`src/rtl/morse_symbol_sequencer.sv`:
```
// Morse element sequencer: times key marks/spaces against a tick base, builds the
// dit/dah pattern of one character and strobes it (and end of word) to the decoder.
//   state    | meaning
//   IDLE     | between words, nothing pending
//   MARK     | key down, timing the current element
//   GAP      | key up inside a character
//   CHARDONE | character emitted, timing towards a word gap
module morse_symbol_sequencer #(
    parameter int MAX_LEN  = 6,
    parameter int LEN_W    = 3,
    parameter int CNT_W    = 8,
    parameter int DAH_MIN  = 2,
    parameter int CHAR_GAP = 3,
    parameter int WORD_GAP = 7,
    parameter int MARK_MAX = 10
) (
    input  logic               clk,
    input  logic               rst_n,
    input  logic               tick,
    input  logic               key,
    output logic [MAX_LEN-1:0] dits_dahs,
    output logic [LEN_W-1:0]   len,
    output logic               word_end,
    output logic               error_out,
    output logic               ce_out,
    output logic               busy
);

    typedef enum logic [1:0] {
        S_IDLE     = 2'd0,
        S_MARK     = 2'd1,
        S_GAP      = 2'd2,
        S_CHARDONE = 2'd3
    } state_t;

    state_t             state_q, state_d;
    logic [CNT_W-1:0]   cnt_q, cnt_d;
    logic [MAX_LEN-1:0] dd_q, dd_d;
    logic [LEN_W-1:0]   len_q, len_d;
    logic               perr_q, perr_d;
    logic               ce_q, ce_d;
    logic               we_q, we_d;
    logic               eo_q, eo_d;

    logic cnt_sat, mark_hit, char_hit, word_hit, is_dah, len_full;

    // A threshold is "reached" on the tick that would move cnt onto it.
    assign cnt_sat  = (cnt_q == {CNT_W{1'b1}});
    assign mark_hit = tick && (cnt_q == CNT_W'(MARK_MAX - 1));
    assign char_hit = tick && (cnt_q == CNT_W'(CHAR_GAP - 1));
    assign word_hit = tick && (cnt_q == CNT_W'(WORD_GAP - 1));
    assign is_dah   = (cnt_q >= CNT_W'(DAH_MIN));
    assign len_full = (len_q == LEN_W'(MAX_LEN));

    always_ff @(posedge clk or negedge rst_n) begin
        if (!rst_n) begin
            state_q <= S_IDLE;
            cnt_q   <= '0;
            dd_q    <= '0;
            len_q   <= '0;
            perr_q  <= 1'b0;
            ce_q    <= 1'b0;
            we_q    <= 1'b0;
            eo_q    <= 1'b0;
        end else begin
            state_q <= state_d;
            cnt_q   <= cnt_d;
            dd_q    <= dd_d;
            len_q   <= len_d;
            perr_q  <= perr_d;
            ce_q    <= ce_d;
            we_q    <= we_d;
            eo_q    <= eo_d;
        end
    end

    always_comb begin
        state_d = state_q;
        cnt_d   = cnt_q;
        dd_d    = dd_q;
        len_d   = len_q;
        perr_d  = perr_q;
        ce_d    = 1'b0;
        we_d    = 1'b0;
        eo_d    = 1'b0;
        unique case (state_q)
            S_IDLE: begin
                if (key) begin
                    state_d = S_MARK;
                    dd_d    = '0;
                    len_d   = '0;
                    perr_d  = 1'b0;
                end
            end
            S_MARK: begin
                if (!key) begin
                    state_d = S_GAP;
                    if (len_full) begin
                        perr_d = 1'b1;
                    end else begin
                        dd_d  = {dd_q[MAX_LEN-2:0], is_dah};
                        len_d = len_q + LEN_W'(1);
                    end
                end else if (mark_hit) begin
                    perr_d = 1'b1;
                end
            end
            S_GAP: begin
                if (key) begin
                    state_d = S_MARK;
                end else if (char_hit) begin
                    state_d = S_CHARDONE;
                    ce_d    = 1'b1;
                    eo_d    = perr_q;
                end
            end
            S_CHARDONE: begin
                if (key) begin
                    state_d = S_MARK;
                    dd_d    = '0;
                    len_d   = '0;
                    perr_d  = 1'b0;
                end else if (word_hit) begin
                    state_d = S_IDLE;
                    ce_d    = 1'b1;
                    we_d    = 1'b1;
                end
            end
            default: state_d = S_IDLE;
        endcase
        if (state_d != state_q) begin
            cnt_d = '0;
        end else if (tick && (state_q != S_IDLE) && !cnt_sat) begin
            cnt_d = cnt_q + CNT_W'(1);
        end
    end

    always_comb begin
        busy      = (state_q != S_IDLE);
        ce_out    = ce_q;
        word_end  = we_q;
        error_out = eo_q;
        dits_dahs = dd_q;
        len       = len_q;
    end

endmodule

```
`config.mk`:
```
export PLATFORM = ihp-sg13g2
export DESIGN_NAME = morse_symbol_sequencer
export DESIGN_NICKNAME = d
export VERILOG_FILES = /design/src/rtl/morse_symbol_sequencer.sv
export SDC_FILE = /design/constraint.sdc
export NUM_CORES = 1
export LEC_CHECK = 0
export ABC_AREA = 1
export BUFFER_PORTS_ARGS = -buffer_cell sg13g2_buf_4
export CELL_PAD_IN_SITES_DETAIL_PLACEMENT = 0
export CELL_PAD_IN_SITES_GLOBAL_PLACEMENT = 1
export CORE_UTILIZATION = 38
export CTS_CLUSTER_SIZE = 7
export DETAILED_ROUTE_END_ITERATION = 12
export PLACE_DENSITY_LB_ADDON = 0.12
export REMOVE_ABC_BUFFERS = 1
export SKIP_LAST_GASP = 1
export SLEW_MARGIN = 20
export SYNTH_ARGS = -nofsm -noshare
export SYNTH_HDL_FRONTEND = slang
export SYNTH_SLANG_ARGS = --single-unit
```
`constraint.sdc`:
```
create_clock -name clk -period 2.1 [get_ports clk]
set_clock_uncertainty 0.2 [all_clocks]
set_input_delay 0.525 -clock clk [delete_from_list [all_inputs] [get_ports clk]]
set_output_delay 0.525 -clock clk [all_outputs]
set_load 0.01 [all_outputs]
```
Word-level counts from Yosys, hierarchy flattened
Index checks and enable logic that the tools add are counted.
{"block": "classes", "addsub": 2, "n_lt_le_gt_ge": 1, "eq_ne": 14, "muxes": 31, "reduce_logical": 13}
{"cell": "$mux W6", "count": 3}
{"cell": "$mux W8", "count": 2}
{"cell": "$mux W1", "count": 12}
{"cell": "$mux W2", "count": 6}
{"cell": "$pmux W6 S2", "count": 1}
{"cell": "$mux W3", "count": 3}
{"cell": "$add A8 B1 Y8 const B", "count": 1}
{"cell": "$eq A8 B2 Y1 const B", "count": 1}
{"cell": "$eq A8 B3 Y1 const B", "count": 1}
{"cell": "$eq A8 B4 Y1 const B", "count": 1}
{"cell": "$eq A8 B8 Y1 const B", "count": 1}
{"cell": "$ge A8 B2 Y1 const B", "count": 1}
{"cell": "$pmux W2 S4", "count": 1}
{"cell": "$reduce_and A4 Y1", "count": 2}
{"cell": "$ne A3 B3 Y1 const B", "count": 2}
{"cell": "$pmux W3 S2", "count": 1}
{"cell": "$reduce_bool A2 Y1", "count": 3}
{"cell": "$logic_and A1 B1 Y1", "count": 5}
{"cell": "$eq A2 B2 Y1 const B", "count": 2}
{"cell": "$ne A2 B2 Y1 const B", "count": 2}
{"cell": "$pmux W1 S2", "count": 2}
{"cell": "$add A3 B1 Y3 const B", "count": 1}
{"cell": "$eq A3 B3 Y1 const B", "count": 1}
{"cell": "$eq A2 B1 Y1 const B", "count": 1}
{"cell": "other kinds (5)", "count": 5}
{"block": "totals", "register_bits": 23, "inputBits": 4, "out_inout_bits": 13}

Depth between registers and ports, before layout
Gate-level depths: netlist (run 1).
{"block": "depth", "word_depth": 7, "mapped_depth": 9}

Least setup slack after synthesis (run 1)
Ideal clock, no wire load.
{"block": "synth_path", "path_type": "input to register", "start": "input port tick", "end": "register cnt_q[7]", "t_arrival_ns": 1.076, "required_ns": 1.775, "setup_slack_ns": 0.699, "stages": 8, "path_buffers": 0, "cell_sequence": "nand3_1 nor2_2 nand2_2 nand2_2 nand2_2 nand3_1 nand2_2 a21oi_1"}
{"block": "synth_between", "elab_chain_cells": 6, "elab_cells_between_ends": 12}
{"item": "start: declaration", "line_no": "19", "rtl": "input logic tick,"}
{"item": "$logic_and A1 B1 Y1, on equally long branches", "line_no": "51, 50"}
{"item": "$mux W2, on equally long branches", "line_no": "123, 111"}
{"item": "$mux W2, on equally long branches", "line_no": "118, 109"}
{"item": "$pmux W2 S4", "line_no": "86", "rtl": "unique case (state_q)"}
{"item": "$ne A2 B2 Y1", "line_no": "131", "rtl": "if (state_d != state_q) begin"}
{"item": "$mux W8 or $reduce_bool A2 Y1 (tied branches)"}
{"item": "end signal: assignment", "line_no": "67", "rtl": "cnt_q <= cnt_d;"}
{"item": "end: declaration", "line_no": "37", "rtl": "logic [CNT_W-1:0] cnt_q, cnt_d;"}
Parallel ways exist; a longest one is shown, timed or not.
A chain may end at the register's enable or synchronous reset.

Final worst setup path (run 1)
{"block": "layout_path", "start": "input port tick", "end": "register cnt_q[4]"}
The elaborated chain is that of the path after synthesis.

==> impl_summary.md, run 1 <==
GRT
The pin count of the biggest net entering global routing is 9. The first global-routing pass estimated 5900 µm of wire. Global routing used 0% of the available Metal4 tracks. In the global route stage, Metal2 resource usage came out at 11.3%. The layer with the highest usage is Metal2.

Global routing used 6.89% of the available Metal3 tracks. Global routing finished with a remaining overflow of 0. The overall track demand over capacity in global routing is 4.40%. The via count of the first global-routing pass is roughly 1,000. The initial antenna violation count came to 0.

Placement
The weighted congestion reported at the end of routability-driven placement is 0.465. The placed wire-length estimate after detailed placement is 2710 µm. During placement, the flow inserted port buffers numbering 16.

Die
The initial standard-cell utilization of the core is 39.5%. The die outline height is 109 µm. The flow inserted 0 tap cells. The core area is 5310 µm². In this run the horizontal extent of the chip is 109 µm. The number of core rows is 19. The die covers 11,900 µm². The I/O pin count is 17.

Timing
The final setup TNS is 0 ns. The final max-slew violation count is 0. The number of failing hold endpoints at the final stage is 0. Derived from the worst setup path, the maximum achievable clock frequency is between 600 and 700 MHz. The minimum period implied by the final worst setup slack is between 1 and 1.5 ns. At the pin with the least slew margin, the transition time is ~0.30 ns. Setup violations remaining at the end of the flow were counted as 0. The number of max-fanout violations in the final report is 0. Setup repair after global routing left no endpoint under its margin. The ratio of final minimum period to clock period is 68.2%. The remaining max-slew budget at the tightest pin is about nine tenths.

Clocking
The clock insertion delay at the later pin of the skew report is ~0.19 ns. The clock slew seen by the registers of the worst setup and hold paths is 0.04 ns. For this design, the CTS-stage hold fixing added 0 buffers. The number of clock buffers added by TritonCTS is 5.

TritonCTS built the clock tree. In this run the deepest clock path goes through 2 buffers. The number of sinks on the clock net is 23.

The number of instances resized during post-cts repair is 0. The number of setup buffers added after CTS is 0. The cell at the root of the clock tree is buf_4. The number of H-tree branching levels is 2.

Outcome
The run finished with clean final reports.

Logic synthesis
In this run, synthesis produced a sequential element count of 23. The average instance area after synthesis is 15.0 µm². After technology mapping, the gate count stands at 140.

By area the synthesized netlist is led by dfrbpq_1 (54%), nor2_1 (8.0%), nand3_1 (6.9%). The most used flip-flop cell after synthesis is dfrbpq_1. The largest total area in the synthesized netlist belongs to dfrbpq_1.

Synthesis instantiated 19 different standard cells from the library. After synthesis the cells add up to 2100 µm². After synthesis, the most frequently instantiated cells are dfrbpq_1 (23), nor2_1 (23), inv_1 (19). The area share of the largest cell type after synthesis is ~54%.

After synthesis, flip-flops and latches occupy about 54% of the total area. For this run, the number of Yosys warnings is 1.

Critical path
The path type of the worst setup path is input port to register. STA puts the critical path data required time at 1.96 ns. The launching element of the worst setup path is tick.

For flop-to-flop paths, the worst setup slack is approximately 0.80 ns. The number of cells on the worst reg-to-reg path is 6. For the worst setup path, the data arrival time is 1.30 ns. The largest fanout of any net on the critical path is 5.

In this run the critical register-to-register path is launched from cnt_q[2]. The kind of capture point of the worst setup path is a register. The worst register-to-register path ends at cnt_q[3]. Following the worst setup path forward leads to its endpoint at cnt_q[4]. STA classifies the critical path startpoint as an input port.

Detailed routing
Dividing the detail-routed via count by the number of cells gives 5.60. Summed over all nets, wire length on Metal4 after detailed routing comes to about 64 µm. The routed layout has 918 vias.

In this run the remaining antenna-violating nets after routing total 0. After detailed routing, the Metal3 layer carries 1480 µm of wire. The remaining routing DRC violations is 0.

In this run, the number of DRC markers left after iteration 0 of detailed routing was 48. The Metal2 wire length is 1840 µm. For this run, the detailed router's first-pass iteration total came to 4. For this block, the routed nets add up to 3390 µm of wire. After detailed routing, the average wire length per cell comes to 20.7 µm.

Layout
0 antenna diodes ended up in the layout. The flip-flop and latch area is 1130 µm². Summing all multi-input logic gate instances after layout gives about 840 µm². Once layout is complete, the utilization of the core stands at 45.6%. The area added between synthesis and finish is 15.4%. The fraction of layout instances using a drive strength above 1 is 22.0%. At the end of the flow, the number of nets in the layout was 169. The filler cell count is between 300 and 400.

Pwr
The leakage component of the power is 188 nW. The worst-case IR drop observed on VDD is 0.00249 V. Dividing total power by cell area gives a power density of 411 nW/µm².

Run
The tool flagged a number of max-cap violations equal to 0.

Worst hold path
In this run the worst hold path is classified as register to register.
-- worst min path at each step --
stage	endpoint	slack, ns	from	cells after the start
6_report	error_out	0.08	perr_q	2
5_1_grt	error_out	0.1	perr_q	2
4_1_cts	error_out	0.08	perr_q	2
3_5_place_dp	error_out	0.07	perr_q	2
3_3_place_gp	error_out	0.07	perr_q	2
2_1_floorplan	error_out	0.05	perr_q	2
-- through the flow --
stage	hold slack [ns]	total power, W	cells	cell area, µm²	worst slack [ns]
floorplan	0.0539	0.000754	139	2090	0.699
global placement	0.0686	0.000824	158	2340	0.497
detailed placement	0.0659	0.000825	158	2340	0.473
CTS	0.0777	0.00101	164	2420	0.675
global route	0.0997	0.00104	164	2420	0.578
finish	0.0752	0.000995	164	2420	0.668
-- worst max-delay path: stages --
cell and delay, ns:
buf_4 0.07, nand3_1 0.10, nor2_2 0.10, nand2_2 0.09, nand2_2 0.05, nand2_2 0.06
nand3_1 0.11, nand2_2 0.10, nor2_1 0.08
-- routing by layer --
layer	share of wire, %	up-vias
Metal2	54	397
Metal5	0	-
Metal1	-	513
Metal3	44	8
Metal4	1.9	0
-- cell type report --
cell class	instances	share of cell area, %
Inverter	22	5.17
Sequential cell	23	46.6
Timing Repair Buffer	19	10.5
Multi-Input combinational cell	94	34.6
Clock inverter	1	0.225
Clock buffer	5	3.00
-- layout by cell type (no fill, tap or decap) --
| cell type | synthesis | final |
|---|---|---|
| a21oi_1 | 7 | 7 |
| xnor2_1 | 3 | 3 |
| inv_1 | 19 | 20 |
| buf_1 | 0 | 3 |
| o21ai_1 | 10 | 10 |
| dfrbpq_1 | 23 | 23 |
| nor3_1 | 1 | 1 |
| nor3_2 | 1 | 1 |
| and2_1 | 2 | 2 |
| nor2b_1 | 2 | 2 |
| nand2_2 | 10 | 10 |
| nand3_1 | 16 | 16 |
| nand4_1 | 1 | 1 |
| nand2_1 | 15 | 15 |
| buf_4 | 0 | 21 |
| nor2_2 | 1 | 1 |
| nand3b_1 | 1 | 1 |
| nor2_1 | 23 | 23 |
| inv_2 | 3 | 3 |
| and3_1 | 1 | 1 |
-- sequential cells by signal, indices dropped and copies added, names as in the netlist --
signal	cells
cnt_q	8
state_q	2
dits_dahs	6
word_end	1
len	3
error_out	1
perr_q	1
ce_out	1
-- cell families (layout without fill, tap and decap cells) --
logic type,count (synthesis),count (layout),share of synthesized area [%]
simple gates,74,74,30.4
flops,23,23,53.7
buf+inv,23,47,6.40
compound gates,17,17,7.35
xor+xnor,3,3,2.08
-- power by group --
group	internal, W	switching (W)	total, W
combinational	0.0000620	0.0000819	0.000144
sequential	0.000648	0.0000227	0.000670
clock	0.0000892	0.0000917	0.000181
total	0.000799	0.000196	0.000995
No activity file was read; power rests on OpenSTA's default activity.
==> run 2: changes to the inputs <==
clock period = 1.45 ns   (was 2.1 ns; I/O delays follow)
==> run 2 against run 1 <==
Compared with the run above:
- design area grew 1.5%
- clock-buffer cell count is the same
- sequential share of layout area shrank 0.69 points
- sequential cell count is the same
- cell count grew 3.0%
- global-route usage grew 0.060 points
- combinational power grew 50%
- worst setup slack lost 0.54 ns
- hold slack is essentially flat
- total power grew 46%
- largest cell class unchanged
- largest power group unchanged
- highest routed layer unchanged
==> impl_summary.md, run 2 (synthesized netlist as in run 1, its figures left out) <==
Timing
In the finished design, the share of the clock period the worst path needs comes to 91.1%. For the finished layout, the period the worst path requires is approximately 1.3 ns. The final max-slew violation count came to 0 (unchanged). The remaining max-slew budget at the tightest pin is 87.9% (-0.19 points).

The final worst slack came to 0.129 ns (-0.539 ns). The count of final setup violators was 0 (unchanged). For this run, the top clock speed supported by timing is 757 MHz.

The final setup TNS is 0 ns (unchanged). The number of max-fanout violations in the final report is 0 (unchanged). The pin slew with the least headroom to its limit came to 0.305 ns (+0.00482 ns). Setup repair after global routing left no endpoint under its margin.

The final worst hold slack is 0.0753 ns (+0.000127 ns). The number of failing hold endpoints at the final stage is 0 (unchanged).

Clocking
The clock slew seen by the registers of the worst setup and hold paths is 0.05 ns (about the same). The number of H-tree branching levels is 2 (unchanged). TritonCTS built the clock tree. The number of setup buffers added after CTS is 0 (unchanged). The total of hold buffers inserted after clock tree synthesis came to 0 (unchanged). The number of instances resized during post-cts repair is 0 (unchanged). The clock insertion delay at the later pin of the skew report is 0.19 ns (about the same). The number of sinks on the clock net is 23 (unchanged). The number of CTS-inserted buffers came to 5 (unchanged).

The tree is rooted in a buf_4. The number of buffers on the longest clock path is 2 (unchanged).

Detailed routing
The remaining routing DRC violations is 0 (unchanged). The via count of the routed design came to 939 (+2.3%). The number of nets with antenna violations after detailed routing was 0 (unchanged). The via density per instance was 5.56 (-0.74%). The final wirelength came to 3460 µm (+2.0%). The number of DRC markers in iteration 0 was 48 (unchanged).

The wire length per cell came to 20.5 µm (-1.0%). The detailed-routing iteration count for the pre-antenna-repair pass is 4 (unchanged).

Placement
The number of port buffers is 16 (unchanged). The weighted congestion reported at the end of routability-driven placement is 0.464 (-0.19%). The cell area after placement is 2380 µm² (+1.5%).

The post-place setup slack came to 0.00742 ns (-0.465 ns). The placed wire-length estimate after detailed placement is 2770 µm (+2.1%).

Layout
The number of antenna repair diodes is 0 (unchanged). The top cell types in the final layout, fill and taps aside, are nor2_1 (23), dfrbpq_1 (23), buf_4 (21), inv_1 (20), nand3_1 (16). More flip-flops sit in one register than any other, and that register is cnt_q. The fraction of layout instances using a drive strength above 1 came to 21.3% (-0.65 points).

The final instance area is 2460 µm² (+1.5%). Compared with the post-synthesis result, the final layout area differs by 17.1%. The post-layout net count is 174 (+3.0%). The utilization after layout is 46.3% (+0.68 points).

The flip-flop count of the largest register after layout is 8 (unchanged). The filler cell count came to 349 (+3.9%).

Die
The area of the die is 11,900 µm² (unchanged). The die outline height is 109 µm (unchanged). The initial standard-cell utilization of the core is 39.5% (unchanged). The I/O pin count is 17 (unchanged). The core area came to 5310 µm² (unchanged). The number of core rows was 19 (unchanged).

The well tap count is 0 (unchanged). The horizontal die dimension is 109 µm (unchanged).

Critical path
The data required time of the worst path is 1.32 ns (-0.64 ns). The endpoint identified for the worst register-to-register timing path is cnt_q[3]. The category of the worst setup path launch point is a register. The arrival time reported for the critical path endpoint is 1.19 ns (-0.11 ns). The count of cells along the worst register-to-register path is 6 (unchanged). The slack of the worst reg-to-reg path is 0.13 ns (-0.67 ns). The critical path starts at cnt_q[2]. In this run the critical register-to-register path is launched from cnt_q[2]. The path type of the worst setup path is register to register. STA classifies the critical path endpoint as a register. The largest fanout of any net on the critical path is 5 (unchanged).

Pwr
The internal power of the cells is 0.00116 W (+45%). The largest voltage drop on the vdd net is 0.00755 V (+200%). The power density relative to cell area is 590 nW/µm² (+44%). The relative contribution of sequential cells to total power is 67.2% (-0.2 points).

The leakage component of the power is 184 nW (-2.4%). The switching power was 0.000288 W (+47%). The switching fraction of total power is 19.9% (+0.15 points). The combinational share of power is 14.9% (+0.4 points). The share of total power in the clock network is 17.9% (-0.3 points).

Worst hold path
The worst hold path belongs to the class register to register. The hold-critical path depth came to 2 (unchanged). The end of the worst hold path is error_out. In this run the most critical hold path is launched from perr_q.

GRT
The total global routing overflow is 0 (unchanged). The global-route wire length before repair is 5870 µm (-0.47%). The pin count of the biggest net entering global routing is 9 (unchanged).

The initial antenna violation count is 0 (unchanged). The overall track demand over capacity in global routing was 4.46% (+0.060 points). The via count of the first global-routing pass is 994 (-2.0%).

Run
The number of max-cap violations was 0 (unchanged).

Outcome
The flow ran to the end, and the final reports show no timing, DRC or antenna violations.
==> run 2: cell types whose count changed in the layout (fill, tap and decap cells not counted), sizes merged <==
cell	before	now
buf	24	29
==> run 2: how the worst max path moves through the flow <==
stage          endpoint  slack (ns)
2_1_floorplan  cnt_q[7]        0.21
3_3_place_gp   cnt_q[1]        0.04
3_5_place_dp   cnt_q[7]       0.007
4_1_cts        cnt_q[3]        0.12
5_1_grt        cnt_q[3]        0.03
6_report       cnt_q[3]        0.13
==> run 2: power by group through the flow <==
stage                     clock network [W]  registers, W  logic, W
after detailed placement                  0      0.000985  0.000217
final                              0.000259      0.000975  0.000216
after CTS                          0.000269      0.000974  0.000219
after global routing               0.000295      0.000978  0.000245
after global placement                    0      0.000984  0.000218
after floorplan                           0      0.000985  0.000108
==> run 2: per-stage QoR <==
step / power (W) / std cells
2_1_floorplan: 0.00109 / 139
3_3_place_gp: 0.00120 / 163
3_5_place_dp: 0.00120 / 163
4_1_cts: 0.00146 / 169
5_1_grt: 0.00152 / 169
6_report: 0.00145 / 169
==> run 2: area by class of cell <==
type | instances | area [µm²] | area share (%)
timing repair buffer | 24 | 290 | 11.8
clock buffer | 5 | 72.6 | 2.95
inverter | 22 | 125 | 5.10
sequential | 23 | 1130 | 45.9
multi-input combinational | 94 | 836 | 34.0
clock inverter | 1 | 5.44 | 0.222
==> run 2: worst max-delay path, stage by stage (launching register included) <==
cell and delay, ns:
dfrbpq_1 0.23, nand2_2 0.08, nor3_2 0.11, nand4_1 0.26
nand3_1 0.12, nand3_1 0.12, nor2_1 0.07
==> run 2: layer usage <==
metal   GRT usage [%]  wire length, µm  vias to the layer above
Metal2           11.6             1970                      410
Metal4              0               10                        0
Metal5              0                0                        -
Metal1              -                -                      523
Metal3           6.89             1480                        6
==> run 3: changes to the inputs <==
SETUP_SLACK_MARGIN = 0.2   (was not set)
==> run 3 against run 2 <==
Compared with the run above:
- fmax is 2.7% higher
- largest cell class unchanged
- first-iteration DRC count rose by 40%
- critical endpoint is now cnt_q[7]
- die area unchanged
- sequential power about the same
- global-route usage grew 0.14 points
- sequential cell count stayed put
- sequential share of layout area decreased by 2.6 points
- via count grew 5.8%
- clock power about the same
- critical path depth stayed put
- design area up 7.4%
==> impl_summary.md, run 3 (synthesized netlist as in run 1, its figures left out) <==
Clocking
The number of sinks on the clock net was 23 (unchanged). The number of buffers on the longest clock path is 2 (unchanged). The number of CTS-inserted buffers was 5 (unchanged). TritonCTS built the clock tree. The number of H-tree branching levels was 2 (unchanged). The clock insertion delay at the later pin of the skew report came to 0.19 ns (about the same).

The cell at the root of the clock tree is buf_4. The clock slew seen by the registers of the worst setup and hold paths is 0.04 ns (about the same). The total of hold buffers inserted after clock tree synthesis is 0 (unchanged).

Placement
The number of port buffers came to 16 (unchanged). The placed wire-length estimate after detailed placement is 2770 µm (unchanged). The weighted congestion reported at the end of routability-driven placement came to 0.464 (unchanged).

Die
The area of the die is 11,900 µm² (unchanged). The initial standard-cell utilization of the core is 39.5% (unchanged). The number of core rows is 19 (unchanged).

The die outline height is 109 µm (unchanged). The core area is 5310 µm² (unchanged). The horizontal die dimension is 109 µm (unchanged). The I/O pin count is 17 (unchanged). The well tap count is 0 (unchanged).

Layout
The area added between synthesis and finish is 25.8%. The filler cell count is 351 (+0.57%). Leaving out fill and tap cells, the most frequent cells in the layout are buf_4 (23), buf_1 (20), inv_1 (18), nor2_1 (18), nand3_1 (16). The most common cell after layout, fill and taps aside is buf_4. The number of antenna repair diodes is 0 (unchanged). The fraction of layout instances using a drive strength above 1 was 32.2% (+11 points). The flip-flop count of the largest register after layout is 8 (unchanged). The post-layout net count is 188 (+8.0%). More flip-flops sit in one register than any other, and that register is cnt_q. The utilization after layout is 49.7% (+3.4 points).

Pwr
The largest voltage drop on the vdd net is 0.00298 V (-60%). The total power of the final layout is 0.00147 W (+1.5%). The power density relative to cell area is 558 nW/µm² (-5.5%). The combinational share of power is 16.1% (+1.2 points). The leakage component of the power was 172 nW (-6.4%). The internal power of the cells was 0.00118 W (+1.2%). The share of total power in the clock network is 17.6% (-0.3 points). The switching fraction of total power is 20.1% (+0.24 points).

The switching power was 0.000296 W (+2.8%). The relative contribution of sequential cells to total power is 66.4% (-0.8 points).

Critical path
The delay contributed by the slowest stage of the critical path is 0.26 ns (about the same). In this run the critical register-to-register path is captured at cnt_q[7]. The startpoint of the most critical register-to-register path is cnt_q[6]. Traced cell by cell, the critical path runs through buf_4 -> inv_1 -> buf_1 -> o21ai_1 -> nand2_2 -> a21oi_2. The category of the worst setup path launch point is an input port. Among all stages on the critical path, the largest delay is contributed by o21ai_1. The worst setup path endpoint is cnt_q[7].

The count of cells along the worst register-to-register path is 9 (+3). The slack of the worst reg-to-reg path is 0.20 ns (+0.07 ns). The largest fanout of any net on the critical path is 5 (unchanged).

The launching element of the worst setup path is key. The path type of the worst setup path is input port to register. The kind of capture point of the worst setup path is a register.

The data required time of the worst path is 1.32 ns (about the same). The arrival time reported for the critical path endpoint came to 1.15 ns (-0.04 ns).

GRT
The via count of the first global-routing pass is 1,015 (+2.1%). The total global routing overflow is 0 (unchanged). The global-route wire length before repair is 6040 µm (+2.9%). The overall track demand over capacity in global routing is 4.60% (+0.14 points).

The pin count of the biggest net entering global routing is 9 (unchanged). The initial antenna violation count came to 0 (unchanged).

Detailed routing
The detailed-routing iteration count for the pre-antenna-repair pass came to 4 (unchanged). The Metal4 wirelength from detailed routing is 33 µm (+230%). The remaining routing DRC violations is 0 (unchanged). The via count of the routed design came to 993 (+5.8%). The number of DRC markers in iteration 0 came to 67 (+40%). The Metal2 wire length is 2160 µm (+10%). The Metal3 wire length is 1510 µm (+2.2%).

The final wirelength is 3710 µm (+7.2%). The via density per instance was 5.43 (-2.3%). The wire length per cell is 20.3 µm (-0.97%). The number of nets with antenna violations after detailed routing was 0 (unchanged).

Timing
Setup repair after global routing could not meet its margin everywhere. The remaining max-slew budget at the tightest pin is 87.8% (about the same). The number of failing hold endpoints at the final stage came to 0 (unchanged).

The count of final setup violators came to 0 (unchanged). The minimum period implied by the final worst setup slack is 1.29 ns (-0.0350 ns). The final setup TNS came to 0 ns (unchanged).

The final max-slew violation count is 0 (unchanged). The top achievable clock speed is 777 MHz (+2.7%). The number of max-fanout violations in the final report came to 0 (unchanged). The ratio of final minimum period to clock period is 88.7% (-2.4 points). The final worst hold slack is 0.0753 ns (-0.0000383 ns).

The pin slew with the least headroom to its limit is 0.305 ns (+0.000760 ns).

Outcome
The run finished with clean final reports.

Run
The number of max-cap violations is 0 (unchanged).

Worst hold path
In this run the worst hold path is classified as register to register.
-- run 3: cell count changes in the layout (fill, tap and decap cells not counted), moves of 3 or more --
cell	change
dfrbpq_2	+8
nor2_1	-5
nand2_1	-3
nand2_2	+3
buf_1	+12
nor2_2	+5
dfrbpq_1	-8
-- run 3: timing repair --
action / in CTS / in global routing
setup buffers: 4 / 10
gates resized for setup: 2 / 19
pin swaps: 0 / 10
setup endpoints to repair: 8 / 14
-- run 3: how the worst min path moves through the flow --
stage | endpoint | slack [ns] | depth (start not counted) | startpoint
after floorplan | error_out | 0.05 | 2 | perr_q
after global placement | error_out | 0.07 | 2 | perr_q
after detailed placement | error_out | 0.07 | 2 | perr_q
after CTS | error_out | 0.08 | 2 | perr_q
after global routing | error_out | 0.10 | 2 | perr_q
final | error_out | 0.08 | 2 | perr_q
-- run 3: power groups by stage --
stage / Clock, W / Combinational, W / Sequential, W
floorplan: 0 / 0.000108 / 0.000985
global placement: 0 / 0.000218 / 0.000984
detailed placement: 0 / 0.000217 / 0.000985
CTS: 0.000269 / 0.000219 / 0.000975
global route: 0.000296 / 0.000268 / 0.000980
finish: 0.000259 / 0.000237 / 0.000977
-- run 3: stage by stage --
stage	instances	setup WS (ns)	instance area, µm²
floorplan	139	0.211	2090
global placement	163	0.0375	2380
detailed placement	163	0.00742	2380
CTS	173	0.207	2500
global route	183	0.0824	2640
finish	183	0.164	2640
-- run 3: worst max-delay path, delay by kind of cell --
family / cells / cell delay [ns]
AND/OR/NAND/NOR: 1 / 0.19
buffers and inverters: 3 / 0.25
AO/OA/AOI/OAI: 2 / 0.34
-- run 3: cell type report --
| type | count | area, µm² | area share, % |
|---|---|---|---|
| Timing Repair Buffer | 38 | 406 | 15.4 |
| Clock buffer | 5 | 72.6 | 2.75 |
| Sequential cell | 23 | 1140 | 43.3 |
| Clock inverter | 1 | 5.44 | 0.206 |
| Inverter | 22 | 129 | 4.88 |
| Multi-Input combinational cell | 94 | 884 | 33.5 |
-- run 3: routing by layer --
| layer | up-vias | GRT usage [%] | share of wire [%] |
|---|---|---|---|
| Metal1 | 552 | - | - |
| Metal2 | 431 | 12.2 | 58 |
| Metal3 | 10 | 6.92 | 41 |
| Metal4 | 0 | 0 | 0.89 |
| Metal5 | - | 0 | 0 |
